--- src/rtl/alu_arb_pkg.sv ---
// Shared types for the ALU arbiter slice: FSM states, ALU opcodes, requester count.
// Build option: ALU_ARB_RR_EN selects round-robin instead of fixed-priority grant.
package alu_arb_pkg;

    localparam int unsigned NUM_REQ = 2;

    typedef enum logic [1:0] {
        IDLE,
        EXEC,
        RESP
    } state_t;

    typedef enum logic [2:0] {
        ALU_ADD = 3'b000,
        ALU_SUB = 3'b001,
        ALU_AND = 3'b010,
        ALU_OR  = 3'b011,
        ALU_SLT = 3'b101
    } alu_op_t;

    function automatic logic [NUM_REQ-1:0] idx2onehot(input logic idx);
        return idx ? 2'b10 : 2'b01;
    endfunction

endpackage

--- src/rtl/alu_arb_grant2.sv ---
// Combinational two-way grant. ALU_ARB_RR_EN: on a tie the requester not granted
// last wins; otherwise requester 0 always wins a tie.
module alu_arb_grant2
    import alu_arb_pkg::*;
(
`ifdef ALU_ARB_RR_EN
    input  logic               last,
`endif
    input  logic [NUM_REQ-1:0] req_valid,
    output logic [NUM_REQ-1:0] gnt
);

    always_comb begin
        gnt = req_valid;
        if (req_valid == 2'b11) begin
`ifdef ALU_ARB_RR_EN
            gnt = last ? 2'b01 : 2'b10;
`else
            gnt = 2'b01;
`endif
        end
    end

endmodule

--- src/rtl/alu_arbiter.sv ---
// Shares one external combinational ALU between two requesters (IDLE/EXEC/RESP sequencer).
// Build option: ALU_ARB_RR_EN enables round-robin arbitration and the last-grant pointer.
module alu_arbiter
    import alu_arb_pkg::*;
#(
    parameter int unsigned DATA_WIDTH = 32
) (
    input  logic                                clk,
    input  logic                                rst,
    input  logic [NUM_REQ-1:0]                  req_valid_i,
    output logic [NUM_REQ-1:0]                  req_ready_o,
    input  logic [NUM_REQ-1:0][DATA_WIDTH-1:0]  req_op1_i,
    input  logic [NUM_REQ-1:0][DATA_WIDTH-1:0]  req_op2_i,
    input  logic [NUM_REQ-1:0][2:0]             req_ctrl_i,
    output logic [NUM_REQ-1:0]                  rsp_valid_o,
    input  logic [NUM_REQ-1:0]                  rsp_ready_i,
    output logic [DATA_WIDTH-1:0]               rsp_data_o,
    output logic                                rsp_zero_o,
    output logic [DATA_WIDTH-1:0]               aluop1_o,
    output logic [DATA_WIDTH-1:0]               aluop2_o,
    output logic [2:0]                          alucontrol_o,
    input  logic [DATA_WIDTH-1:0]               aluout_i,
    input  logic                                zero_i
);

    state_t             state;
    logic               grant;
    logic [NUM_REQ-1:0] gnt;
    logic               gidx;

`ifdef ALU_ARB_RR_EN
    logic last_grant;

    alu_arb_grant2 u_grant (
        .last      (last_grant),
        .req_valid (req_valid_i),
        .gnt       (gnt)
    );
`else
    alu_arb_grant2 u_grant (
        .req_valid (req_valid_i),
        .gnt       (gnt)
    );
`endif

    assign gidx = gnt[1];

    // Ready is the live grant while idle, so acceptance happens in the request cycle.
    assign req_ready_o = (state == IDLE && !rst) ? gnt : '0;

    always_ff @(posedge clk or posedge rst) begin
        if (rst) begin
            state        <= IDLE;
            grant        <= 1'b0;
            rsp_valid_o  <= '0;
            rsp_data_o   <= '0;
            rsp_zero_o   <= 1'b0;
            aluop1_o     <= '0;
            aluop2_o     <= '0;
            alucontrol_o <= '0;
`ifdef ALU_ARB_RR_EN
            last_grant   <= 1'b1;
`endif
        end else begin
            case (state)
                IDLE: begin
                    if (|req_valid_i) begin
                        aluop1_o     <= req_op1_i[gidx];
                        aluop2_o     <= req_op2_i[gidx];
                        alucontrol_o <= req_ctrl_i[gidx];
                        grant        <= gidx;
`ifdef ALU_ARB_RR_EN
                        last_grant   <= gidx;
`endif
                        state        <= EXEC;
                    end
                end
                EXEC: begin
                    rsp_data_o  <= aluout_i;
                    rsp_zero_o  <= zero_i;
                    rsp_valid_o <= idx2onehot(grant);
                    state       <= RESP;
                end
                RESP: begin
                    if (rsp_ready_i[grant]) begin
                        rsp_valid_o <= '0;
                        state       <= IDLE;
                    end
                end
                default: state <= IDLE;
            endcase
        end
    end

endmodule

--- config.mk ---
export PLATFORM = ihp-sg13g2
export DESIGN_NAME = alu_arbiter
export DESIGN_NICKNAME = d
export VERILOG_FILES = /design/src/rtl/alu_arb_pkg.sv /design/src/rtl/alu_arb_grant2.sv /design/src/rtl/alu_arbiter.sv
export SDC_FILE = /design/constraint.sdc
export NUM_CORES = 1
export LEC_CHECK = 0
export ABC_AREA = 1
export BUFFER_PORTS_ARGS = -buffer_cell sg13g2_buf_2
export CAP_MARGIN = 20
export CORE_ASPECT_RATIO = 1.25
export CORE_MARGIN = 20
export CORE_UTILIZATION = 53
export CTS_BUF_LIST = sg13g2_buf_2
export DETAILED_ROUTE_END_ITERATION = 8
export PLACE_DENSITY = 0.89
export SLEW_MARGIN = 20
export SYNTH_ARGS = -nofsm -noshare
export SYNTH_HDL_FRONTEND = slang
export SYNTH_SLANG_ARGS = --single-unit
--- constraint.sdc ---
create_clock -name clk -period 5.2 [get_ports clk]
set_clock_uncertainty 0.2 [all_clocks]
set_input_delay 0.52 -clock clk [delete_from_list [all_inputs] [get_ports clk]]
set_output_delay 0.52 -clock clk [all_outputs]
set_load 0.02 [all_outputs]
After elaboration in Yosys (flattened, before gate mapping)

Cells that the tools add are included.

RAM bits: 0
Bits in latches: 0
Word-level logic and storage cells: 38
Memories: 0
Input bits: 173
Register bits: 105
Output and inout port bits: 104
ROM bits: 0

Shift-type cells: 0
Order comparisons: 2
Multipliers: 0
Multiplexer cells: 15
Add/subtract/negate cells: 0
Bitwise gates (word level): 0
Divide/modulo/power cells: 0
Reductions and logical operators: 8
Equal/unequal tests: 5

Operators with widths:

| operator                                                                 | number |
|---|---|
| 32-bit 2-to-1 mux                                                        | 4 |
| 2-bit 2-to-1 mux                                                         | 5 |
| 3-bit 2-to-1 mux                                                         | 2 |
| 2-bit one-hot mux with 3 select lines                                    | 1 |
| 2-bit AND reduction                                                      | 3 |
| 2-bit == test (second input constant)                                    | 2 |
| 1-bit by 2-bit < comparator with 1-bit output (second input constant)    | 2 |
| 2-bit one-hot mux with 2 select lines                                    | 1 |
| 2-bit by 1-bit == test with 1-bit output (second input constant)         | 1 |
| 2-bit zero test                                                          | 1 |
| 1-bit 2-to-1 mux                                                         | 2 |
| 2-bit by 1-bit inequality test with 1-bit output (second input constant) | 1 |
| 2-bit inequality test (second input constant)                            | 1 |
| 2-bit nonzero test                                                       | 1 |
| 2-bit OR reduction                                                       | 1 |
| 1-bit logical AND                                                        | 1 |
| 1-bit zero test                                                          | 1 |

Logic depth before layout (Yosys ltp)

Gate-level depths: netlist of the first run.

Depth in word-level cells: 4
Depth in mapped cells: 8

By module

From an unflattened synthesis of the first run, not the netlist that was laid out.

Cell total of the unflattened synthesis: 467
Area total of the unflattened synthesis: 8839.8 um^2

By module, submodules not included:

| module         | instances | cells an instance | area an instance (um^2) |
|---|---|---|---|
| alu_arbiter    | 1         | 464               | 8814.4 |
| alu_arb_grant2 | 1         | 3                 | 25.4 |

Least setup slack after synthesis of the first run

Ideal clock, no wire load.

Kind: input-to-output
Start: in rst
End: out req_ready_o[0]
Buffers on the path: 0
Cell stages on the path: 2
Required time: 4.480 ns
Slack: 1.998 ns
Data arrival time: 2.482 ns
Cells stage by stage: inv_1 > and3_1

Longest elaborated chain between the ends: 3

Ends and longest elaborated chain:

| what                      | RTL line          | text |
|---|---|---|
| start, declared           | alu_arbiter.sv:9  | `input logic rst,` |
| 1-bit zero test (no line) | n/a               |  |
| 1-bit logical AND         | alu_arbiter.sv:49 | `assign req_ready_o = (state == IDLE && !rst) ? gnt : '0;` |
| 2-bit 2-to-1 mux          | alu_arbiter.sv:49 |  |
| end, declared             | alu_arbiter.sv:11 | `output logic [NUM_REQ-1:0] req_ready_o,` |

Every way passes these cells.

Worst setup path after layout of the first run

Start: in req_valid_i[0]
End: reg aluop1_o[13]

Longest elaborated chain between the ends: 4

Ends and longest elaborated chain:

| what                                                  | RTL line             | text |
|---|---|---|
| start, declared                                       | alu_arbiter.sv:10    | `input logic [NUM_REQ-1:0] req_valid_i,` |
| 2-bit == test                                         | alu_arb_grant2.sv:15 | `if (req_valid == 2'b11) begin` |
| 2-bit 2-to-1 mux                                      | alu_arb_grant2.sv:15 |  |
| 32-bit 2-to-1 mux (not written as such) (2 in series) | alu_arbiter.sv:68    | `aluop1_o <= req_op1_i[gidx];` |
| end signal, assigned                                  | alu_arbiter.sv:68    |  |
| end, declared                                         | alu_arbiter.sv:19    | `output logic [DATA_WIDTH-1:0] aluop1_o,` |

Several ways; a longest one is shown, not always the timed one. The select of a mux whose other input is x is not followed.
A chain may end at the register's enable or synchronous reset.

==> results of run 1 <==
## area by class of cell
type                            count  area, sq um  area share
Sequential cell                   105         5144      0.4293
Timing Repair Buffer              338         2954      0.2466
Clock inverter                      7        38.10    0.003180
Inverter                            4        34.47    0.002877
Clock buffer                       17        154.2     0.01287
Multi-Input combinational cell    389         3656      0.3052
## routing by layer
metal	up-vias	track usage	part of all wire
Metal1	2430	-	-
Metal2	2177	0.2684	0.54
Metal3	100	0.1595	0.43
Metal4	0	0.003585	0.026
Metal5	-	0	0
## power by group through the flow
stage | Combinational (W) | Clock (W) | Sequential, W
final | 0.00120 | 0.000229 | 0.00176
after global routing | 0.00130 | 0.000262 | 0.00179
after CTS | 0.00121 | 0.000234 | 0.00176
after detailed placement | 0.00121 | 0 | 0.00178
after global placement | 0.00116 | 0 | 0.00177
after floorplan | 0.000622 | 0 | 0.00198
## through the flow
step	utilization	setup WS (ns)	cells	cell area, sq um
global placement	0.6664	2.907	836	11790
global route	0.6772	3.069	860	11980
finish	0.6772	3.150	860	11980
detailed placement	0.6664	2.844	836	11790
CTS	0.6772	3.210	860	11980
floorplan	-	1.998	532	9573
## cell usage in the layout, fill, tap and decap left out, drive strengths merged
| cell | n |
|---|---|
| buf | 355 |
| nor2 | 137 |
| dfrbpq | 105 |
| nand2 | 76 |
| nor2b | 68 |
| a21oi | 67 |
| mux2 | 33 |
| inv | 11 |
| nand3 | 5 |
| o21ai | 2 |
| and3 | 1 |
## cells by family after synthesis
logic type / count (synthesis) / share of synthesized area
multiplexers: 33 / 0.06255
buffers and inverters: 38 / 0.08074
flip-flops: 105 / 0.5373
AO/OA/AOI/OAI: 69 / 0.07563
AND/OR/NAND/NOR: 287 / 0.2437
## worst paths after layout
| path | startpoint | to | slack [ns] | cells past startpoint |
|---|---|---|---|---|
| hold reg to reg | rsp_valid_o[1] | rsp_valid_o[1] | 0.11 | 2 |
| max in group asynchronous | rst | aluop1_o[11] | 3.72 | 5 |
| setup reg to reg | state[0] | aluop1_o[13] | 3.30 | 7 |
| setup / recovery | req_valid_i[0] | aluop1_o[13] | 3.15 | 7 |
| min in group asynchronous | rst | rsp_valid_o[1] | 0.31 | 2 |
| hold / removal | rsp_valid_o[1] | rsp_valid_o[1] | 0.11 | 2 |
## registers in the layout, summed over array words and instances (netlist names)
| name | cells |
|---|---|
| rsp_data_o | 32 |
| rsp_zero_o | 1 |
| rsp_valid_o | 2 |
| aluop1_o | 32 |
| aluop2_o | 32 |
| alucontrol_o | 3 |
| grant | 1 |
| state | 2 |
## worst max-delay path, delay by kind of cell
kind | cells | cell delay (ns)
AOI/OAI and AO/OA | 2 | 0.57
buffers and inverters | 4 | 0.90
and+or+nand+nor | 1 | 0.08
==> impl_results.md, run 1 <==
* Share of cells above drive strength 1 at 0.3988
* Worst-Margin Slew at 0.6043 ns
* Vias in the first global route at 4970
* CTS tree: done
* Longest Clk Path Bufs at 2
* Post-synth top area cell: dfrbpq_1
* WL per Instance at 27.98 um
* Final slew viol count at 0
* Ys flop type: dfrbpq_1
* Placer's final routability congestion estimate at 0.6353
* Die Height at 190.3 um
* Highest clock rate at 0.4879 GHz
* Post-cts repair resize count at 0
* CP max stage cell: o21ai_1
* Top cell types by occurrence after synthesis: nor2_1 (106), dfrbpq_1 (105), nand2_1 (76)
* Max-Cap Viols at 0
* Num rows at 39
* Post-synthesis cell area at 0.009573 sq mm
* WL Metal2 at 13000 um
* Post-detailed-routing wire length at 24060 um
* Leakage at 442.6 nW
* Global Route Usage Sum at 0.1045
* Later-pin clock latency in the skew report at 0.34 ns
* Starting Density at 0.5411
* Net Sw Frac at 0.3118
* Logic pwr share at 0.377
* Largest net degree at the start of global routing at 17
* Die area at 0.03048 sq mm
* Pint at 0.002197 W
* Fin nets at 1028
* PwrDens at 266.5 mW/mm^2
* # IOs at 277
* Sequential element share of the synthesized area at 0.5373
* CP dominant cell by count: buf_1
* Metal4 wire length at 632 um
* Well Taps at 0
* Reg clk slew, reported paths at 0.08 ns
* Number of vias per cell at 5.473
* DR iter-0 viols at 296
* GRT overflow at 0
* Max-slew headroom at 0.7590
* Antenna diode count at 0
* Final min period at 2.050 ns
* Post-Synthesis Cells at 532
* Most common cell in the netlist: nor2_1
* Hold Path Class: reg -> reg
* Initial antenna violation count at 0
* Setup TNS at 0 ns
* Final hold vios at 0
* Clock root cell: buf_2
* Main area contributors after synthesis: dfrbpq_1 (54%), nor2_1 (8.0%), nor2b_1 (6.4%)
* Post-CTS Repair Setup Buffers at 0
* Antenna viol nets, final at 0
* CP Cell Sequence: buf_2, o21ai_1, buf_1, buf_1, buf_1, nor2_2, a21oi_1
* Worst-path maximum fanout at 8
* Count of final setup violators at 0
* Via count at 4707
* Sink Count at 105
* WL Metal3 at 10430 um
* Max-fanout violation count at 1
* FILL cells at 827
* Period utilization at 0.3941
* Crit Path Category: in -> reg
* CP peak stage delay at 0.48 ns
* Failing checks: fanout limit
* Status: complete, but fails checks
* DIE WIDTH at 160.2 um
* H-tree lvl count at 4
* Yosys warnings at 1
* Sequential power share at 0.551
* Startpoint Class: input pin
* TritonRoute pass-1 iters at 4
* Area growth from synthesis to layout at 25.15%
* CTS Hold Buffers Added at 0
* Num CTS Buffers at 17
* Clock network fraction of total power at 0.072
* Top cell type's share of synthesized area at 0.5373
* Cell variety after synth at 17
* Average size of a mapped cell at 17.99 sq um
* Hold Slack at 0.1120 ns
* Total Power at 0.003193 W
* Max IR drop VDD at 2.715 mV
* IO buf count at 276
* First-pass GRT wire length at 35690 um
* DRC viols at 0
* NetSw at 0.0009955 W
* WP data required at 5.21 ns
* Syn_nets at 705
* Critical Path AT at 2.06 ns
* Yosys reg bits at 105
* HPWL Detailed at 20670 um
* Crit end category: register
* Core region area at 0.01769 sq mm
* RSZ-0062 raised after global routing: false
No activity file was read; power rests on OpenSTA's default activity.
==> inputs of run 2 (changes only) <==
CORE_UTILIZATION = 44   (was 53)
PLACE_DENSITY = 0.79   (was 0.89)
clock period = 1.7 ns   (was 5.2 ns; I/O delays follow)
==> run 2 against run 1 <==
Against the previous run:
- the flow still finishes with violations (fanout limit)
- critical path depth is 1 higher
- largest cell class is now buffers
- global-route usage is 1.6 points higher
- worst hold slack worse by 0.048 ns
- die area is 16% higher
- cell count is 22% higher
- setup slack worse by 3.1 ns
- critical endpoint is now aluop1_o[7]
- highest routed layer is now Metal5
- clock power grew to 3.2 times the previous value
- sequential share of layout area is 8.6 points lower
- core utilization is 4.0 points higher
==> impl_results.md, run 2 (synthesis results as in run 1) <==
* Largest net degree at the start of global routing at 17 (unchanged)
* Period utilization at 0.9467
* Hold Path Class: in -> reg (was reg -> reg)
* Most frequent cells in the layout: buf_2 (304), dlygate4sd3_1 (171), nor2_1 (106) (was buf_2 (293), nor2_1 (106), dfrbpq_1 (105))
* PwrDens at 689.2 mW/mm^2 (was 266.5 mW/mm^2)
* WL Metal2 at 16990 um (was 13000 um)
* CP peak stage delay at 0.37 ns (was 0.48 ns)
* Max-slew headroom at 0.8692 (was 0.7590)
* Num rows at 42 (was 39)
* Initial antenna violation count at 0 (unchanged)
* Hold Slack at 0.06414 ns (was 0.1120 ns)
* Worst reg2reg startpoint: state[0] (unchanged)
* FILL cells at 836 (was 827)
* CP Cell Sequence: nor2_2, o21ai_1, buf_4, inv_8, buf_1, nor2_1, a21oi_1, dlygate4sd3_1 (was buf_2, o21ai_1, buf_1, buf_1, buf_1, nor2_2, a21oi_1)
* Number of vias per cell at 5.633 (was 5.473)
* Regs by FF count: aluop1_o (32), aluop2_o (32), rsp_data_o (32) (unchanged)
* Count of final setup violators at 0 (unchanged)
* WL Metal3 at 12750 um (was 10430 um)
* Later-pin clock latency in the skew report at 0.35 ns (was 0.34 ns)
* Clock root cell: buf_2 (unchanged)
* Global Route Usage Sum at 0.1209 (was 0.1045)
* Area growth from synthesis to layout at 56.39% (was 25.15%)
* Die area at 0.03523 sq mm (was 0.03048 sq mm)
* GRT overflow at 0 (unchanged)
* WP data required at 1.73 ns (was 5.21 ns)
* Status: complete, but fails checks (unchanged)
* CP max stage cell: dlygate4sd3_1 (was o21ai_1)
* WL per Instance at 30.65 um (was 27.98 um)
* Core region area at 0.02088 sq mm (was 0.01769 sq mm)
* Worst Setup SP: state[0] (was req_valid_i[0])
* Die Height at 204.9 um (was 190.3 um)
* Startpoint Class: register (was input pin)
* Antenna viol nets, final at 0 (unchanged)
* Share of cells above drive strength 1 at 0.3406 (was 0.3988)
* Worst-path maximum fanout at 8 (unchanged)
* Max-fanout violation count at 1 (unchanged)
* Post-detailed-routing wire length at 32210 um (was 24060 um)
* Seq. cell area at 0.005144 sq mm (unchanged)
* Placer's final routability congestion estimate at 0.5743 (was 0.6353)
* TritonRoute pass-1 iters at 5 (was 4)
* Final min period at 1.609 ns
* Vias in the first global route at 5892 (was 4970)
* # IOs at 277 (unchanged)
* Worst Hold Launch: req_valid_i[0] (was rsp_valid_o[1])
* Via count at 5920 (was 4707)
* Reg clk slew, reported paths at 0.09 ns (was 0.08 ns)
* DR iter-0 viols at 496 (was 296)
* Final slew viol count at 0 (unchanged)
* Max-Cap Viols at 0 (unchanged)
* Sink Count at 105 (unchanged)
* Worst-Margin Slew at 0.3279 ns (was 0.6043 ns)
* Fin nets at 1219 (was 1028)
* Longest Clk Path Bufs at 2 (unchanged)
* Critical Path AT at 1.64 ns (was 2.06 ns)
* Well Taps at 0 (unchanged)
* DRC viols at 0 (unchanged)
* Failing checks: fanout limit (unchanged)
* RSZ-0062 raised after global routing: false (unchanged)
* CTS tree: done (unchanged)
* Antenna diode count at 0 (unchanged)
* Max IR drop VDD at 17.54 mV (was 2.715 mV)
* Post-cts repair resize count at 0 (unchanged)
* Final hold vios at 0 (unchanged)
* HPWL Detailed at 20470 um (was 20670 um)
* DIE WIDTH at 171.9 um (was 160.2 um)
* Metal4 wire length at 2437 um (was 632 um)
* H-tree lvl count at 4 (unchanged)
* Crit end category: register (unchanged)
* Crit Path Category: reg -> reg (was in -> reg)
* IO buf count at 276 (unchanged)
* Starting Density at 0.4585 (was 0.5411)
* Most common cell after layout, fill and taps aside: buf_2 (unchanged)
* Setup TNS at 0 ns (unchanged)
* Leakage at 529.0 nW (was 442.6 nW)
* Multi-input logic area at 0.003656 sq mm (unchanged)
* Highest clock rate at 0.6214 GHz
* Final core occ at 0.7170 (was 0.6772)
* First-pass GRT wire length at 46190 um (was 35690 um)
* Num CTS Buffers at 17 (unchanged)
## run 2: cell types whose count changed in the layout (fill, tap and decap cells not counted), sizes merged
| cell | change |
|---|---|
| dlygate4sd3 | +171 |
| buf | +20 |
## run 2: cell type report
cell class,instances,area share
multi-input cells,389,0.2442
clock inverters,7,0.002545
repair buffers,529,0.3969
flip-flops and latches,105,0.3436
clock buffers,17,0.01030
inverters,4,0.002424
## run 2: path summary, 6_finish.rpt
kind | endpoint | slack (ns) | cells past startpoint
max | aluop1_o[7] | 0.09 | 8
max in group asynchronous | aluop2_o[1] | 0.48 | 5
max reg2reg | aluop1_o[7] | 0.09 | 8
min reg2reg | aluop1_o[24] | 0.11 | 2
min | grant | 0.06 | 5
min in group asynchronous | aluop2_o[7] | 0.26 | 3
## run 2: per-stage QoR
stage / total power [W] / instance area [sq um] / cells / setup WS [ns]
after floorplan: 0.007941 / 9575 / 532 / 0.04243
after global placement: 0.009100 / 11970 / 855 / 0.2753
after detailed placement: 0.009183 / 11970 / 855 / 0.2511
after CTS: 0.01014 / 14960 / 1050 / 0.01908
after global routing: 0.01077 / 14970 / 1051 / 0.02314
final: 0.01032 / 14970 / 1051 / 0.09067
## run 2: repair_timing
action | CTS | global route
setup endpoints to repair | 0 | 1
hold buffers | 171 | 0
setup buffers | 0 | 1
endpoints found under the hold margin | 105 | 0
## run 2: worst max-delay path: cells and delay by family, from the launching register on
family | cells | cell delay [ns]
buffers and inverters | 4 | 0.67
AOI/OAI and AO/OA | 2 | 0.19
and+or+nand+nor | 2 | 0.18
DFF | 1 | 0.25
## run 2: where the power goes
part | total, W | internal, W | switching, W
clock network | 0.000738 | 0.000209 | 0.000528
registers | 0.00541 | 0.00496 | 0.000452
logic | 0.00417 | 0.00185 | 0.00232
total | 0.0103 | 0.00701 | 0.00330
## run 2: metal layers
| layer | track usage | vias up | part of all wire |
|---|---|---|---|
| Metal1 | - | 2822 | - |
| Metal2 | 0.3243 | 2783 | 0.53 |
| Metal3 | 0.1629 | 310 | 0.40 |
| Metal4 | 0.01504 | 5 | 0.076 |
| Metal5 | 0 | - | 0.00087 |
==> inputs of run 3 (changes only) <==
CORE_UTILIZATION = 40   (was 44)
PLACE_DENSITY = 0.73   (was 0.79)
==> run 3 against run 2 <==
Against the previous run:
- the run still ends with fanout limit unresolved
- cell count down 0.48%
- worst hold slack worse by 0.015 ns
- sequential power is 0.7% lower
- largest cell class unchanged
==> impl_results.md, run 3 (synthesis results as in run 1) <==
* Seq. cell area at 0.005146 sq mm (was 0.005144 sq mm)
* First-pass GRT wire length at 43220 um (was 46190 um)
* # IOs at 277 (unchanged)
* Via count at 5558 (was 5920)
* Total Power at 0.01088 W (was 0.01032 W)
* WL Metal3 at 11830 um (was 12750 um)
* Die Height at 213.0 um (was 204.9 um)
* Later-pin clock latency in the skew report at 0.34 ns (was 0.35 ns)
* Startpoint Class: register (unchanged)
* Well Taps at 0 (unchanged)
* Final Instance Count excl. Fillers at 1046 (was 1051)
* CP max stage cell: dlygate4sd3_1 (unchanged)
* Max-fanout violation count at 1 (unchanged)
* Post-CTS Repair Setup Buffers at 0 (unchanged)
* Antenna viol nets, final at 0 (unchanged)
* WL per Instance at 28.30 um (was 30.65 um)
* Worst-path maximum fanout at 8 (unchanged)
* PwrDens at 728.3 mW/mm^2 (was 689.2 mW/mm^2)
* Post-route cell area at 0.01494 sq mm (was 0.01497 sq mm)
* Global Route Usage Sum at 0.1033 (was 0.1209)
* Core region area at 0.02343 sq mm (was 0.02088 sq mm)
* Crit end category: register (unchanged)
* Number of vias per cell at 5.314 (was 5.633)
* Clock root cell: buf_2 (unchanged)
* Die area at 0.03798 sq mm (was 0.03523 sq mm)
* Longest Clk Path Bufs at 2 (unchanged)
* Status: complete, but fails checks (unchanged)
* Final hold vios at 0 (unchanged)
* Post-detailed-routing wire length at 29600 um (was 32210 um)
* Setup TNS at 0 ns (unchanged)
* Max IR drop VDD at 7.536 mV (was 17.54 mV)
* Initial antenna violation count at 0 (unchanged)
* GRT overflow at 0 (unchanged)
* Worst-Margin Slew at 0.2548 ns (was 0.3279 ns)
* WL Metal2 at 16410 um (was 16990 um)
* Final min period at 1.565 ns (was 1.609 ns)
* Highest clock rate at 0.6389 GHz (was 0.6214 GHz)
* Placed cell count at 850 (was 855)
* CP peak stage delay at 0.38 ns (was 0.37 ns)
* Final worst slack at 0.1349 ns (was 0.09067 ns)
* Placer's final routability congestion estimate at 0.5876 (was 0.5743)
* Most common cell after layout, fill and taps aside: buf_2 (unchanged)
* FILL cells at 1142 (was 836)
* CP dominant cell by count: buf_4
* HPWL Detailed at 20450 um (was 20470 um)
* Antenna diode count at 0 (unchanged)
* Most frequent cells in the layout: buf_2 (304), dlygate4sd3_1 (172), nor2_1 (106) (was buf_2 (304), dlygate4sd3_1 (171), nor2_1 (106))
* DIE WIDTH at 178.4 um (was 171.9 um)
* DR iter-0 viols at 258 (was 496)
* Max-Cap Viols at 0 (unchanged)
* TritonRoute pass-1 iters at 4 (was 5)
* Dpl ws at 0.2958 ns (was 0.2511 ns)
* Hold Path Class: in -> reg (unchanged)
* IO buf count at 276 (unchanged)
* Largest net degree at the start of global routing at 17 (unchanged)
* Sink Count at 105 (unchanged)
* Num CTS Buffers at 17 (unchanged)
* Count of final setup violators at 0 (unchanged)
* Max-slew headroom at 0.8984 (was 0.8692)
* Placed cell area at 0.01192 sq mm (was 0.01197 sq mm)
* Starting Density at 0.4085 (was 0.4585)
* Share of cells above drive strength 1 at 0.3432 (was 0.3406)
* Multi-input logic area at 0.003656 sq mm (unchanged)
* Num rows at 45 (was 42)
* DRC viols at 0 (unchanged)
* CTS tree: done (unchanged)
* Failing checks: fanout limit (unchanged)
* Vias in the first global route at 5649 (was 5892)
* Fin nets at 1214 (was 1219)
* Period utilization at 0.9206 (was 0.9467)
* RSZ-0062 raised after global routing: false (unchanged)
* H-tree lvl count at 4 (unchanged)
* Metal4 wire length at 1312 um (was 2437 um)
* Crit Path Category: reg -> reg (unchanged)
* Leakage at 668.0 nW (was 529.0 nW)
* Regs by FF count: aluop1_o (32), aluop2_o (32), rsp_data_o (32) (unchanged)
* Critical Path AT at 1.61 ns (was 1.64 ns)
* Area growth from synthesis to layout at 56.03% (was 56.39%)
* CP Cell Sequence: nor2_2, o21ai_1, buf_4, inv_8, buf_4, buf_2, nor2_1, a21oi_1, dlygate4sd3_1 (was nor2_2, o21ai_1, buf_4, inv_8, buf_1, nor2_1, a21oi_1, dlygate4sd3_1)
* Final slew viol count at 0 (unchanged)
* Reg clk slew, reported paths at 0.09 ns (about the same)
* WP data required at 1.74 ns (was 1.73 ns)
run 3: cell types whose count changed in the layout (fill, tap and decap cells not counted), sizes merged:
cell         before  now
buf             375  369
dlygate4sd3     171  172
run 3: timing repair:
action                                  4_1_cts  5_1_grt
endpoints found under the setup margin        0       25
hold buffers                                170        2
endpoints found under the hold margin       103        2
gates resized for setup                       0        5
run 3: power breakdown:
part           switching [W]  internal, W  total, W
sequential          0.000414      0.00496   0.00537
combinational        0.00232      0.00244   0.00476
clock               0.000532     0.000209  0.000742
total                0.00326      0.00761    0.0109
run 3: worst paths after layout:
path,start,to,slack [ns],cells after the start
worst min-delay path,req_valid_i[1],alucontrol_o[2],0.05,5
min in group asynchronous,rst,aluop1_o[6],0.39,4
worst max register to register,state[0],aluop1_o[29],0.13,9
worst min register to register,rsp_valid_o[1],rsp_valid_o[1],0.10,2
max in group asynchronous,rst,aluop1_o[16],0.52,5
worst max-delay path,state[0],aluop1_o[29],0.13,9
run 3: cell type report:
class,count,share of cell area
Timing Repair Buffer,524,0.3954
Sequential cell,105,0.3445
Multi-Input combinational cell,389,0.2448
Clock buffer,17,0.01033
Clock inverter,7,0.002551
Inverter,4,0.002430
run 3: stage by stage:
step	hold WS, ns	util
2_1_floorplan	0.08057	-
3_3_place_gp	0.07968	0.5088
3_5_place_dp	0.08355	0.5088
4_1_cts	0.003892	0.6355
5_1_grt	0.007694	0.6374
6_report	0.04892	0.6374
run 3: worst max-delay path: cells and delay by family (launching register included):
family	cells	cell delay, ns
AO/OA/AOI/OAI	2	0.15
buffers and inverters	5	0.76
flip-flops	1	0.23
AND/OR/NAND/NOR	2	0.13
run 3: routing by layer:
layer   GRT usage  part of all wire  vias up
Metal1          -                 -     2807
Metal2     0.2805              0.55     2565
Metal3     0.1436              0.40      184
Metal4   0.004630             0.044        2
Metal5          0            0.0015        -
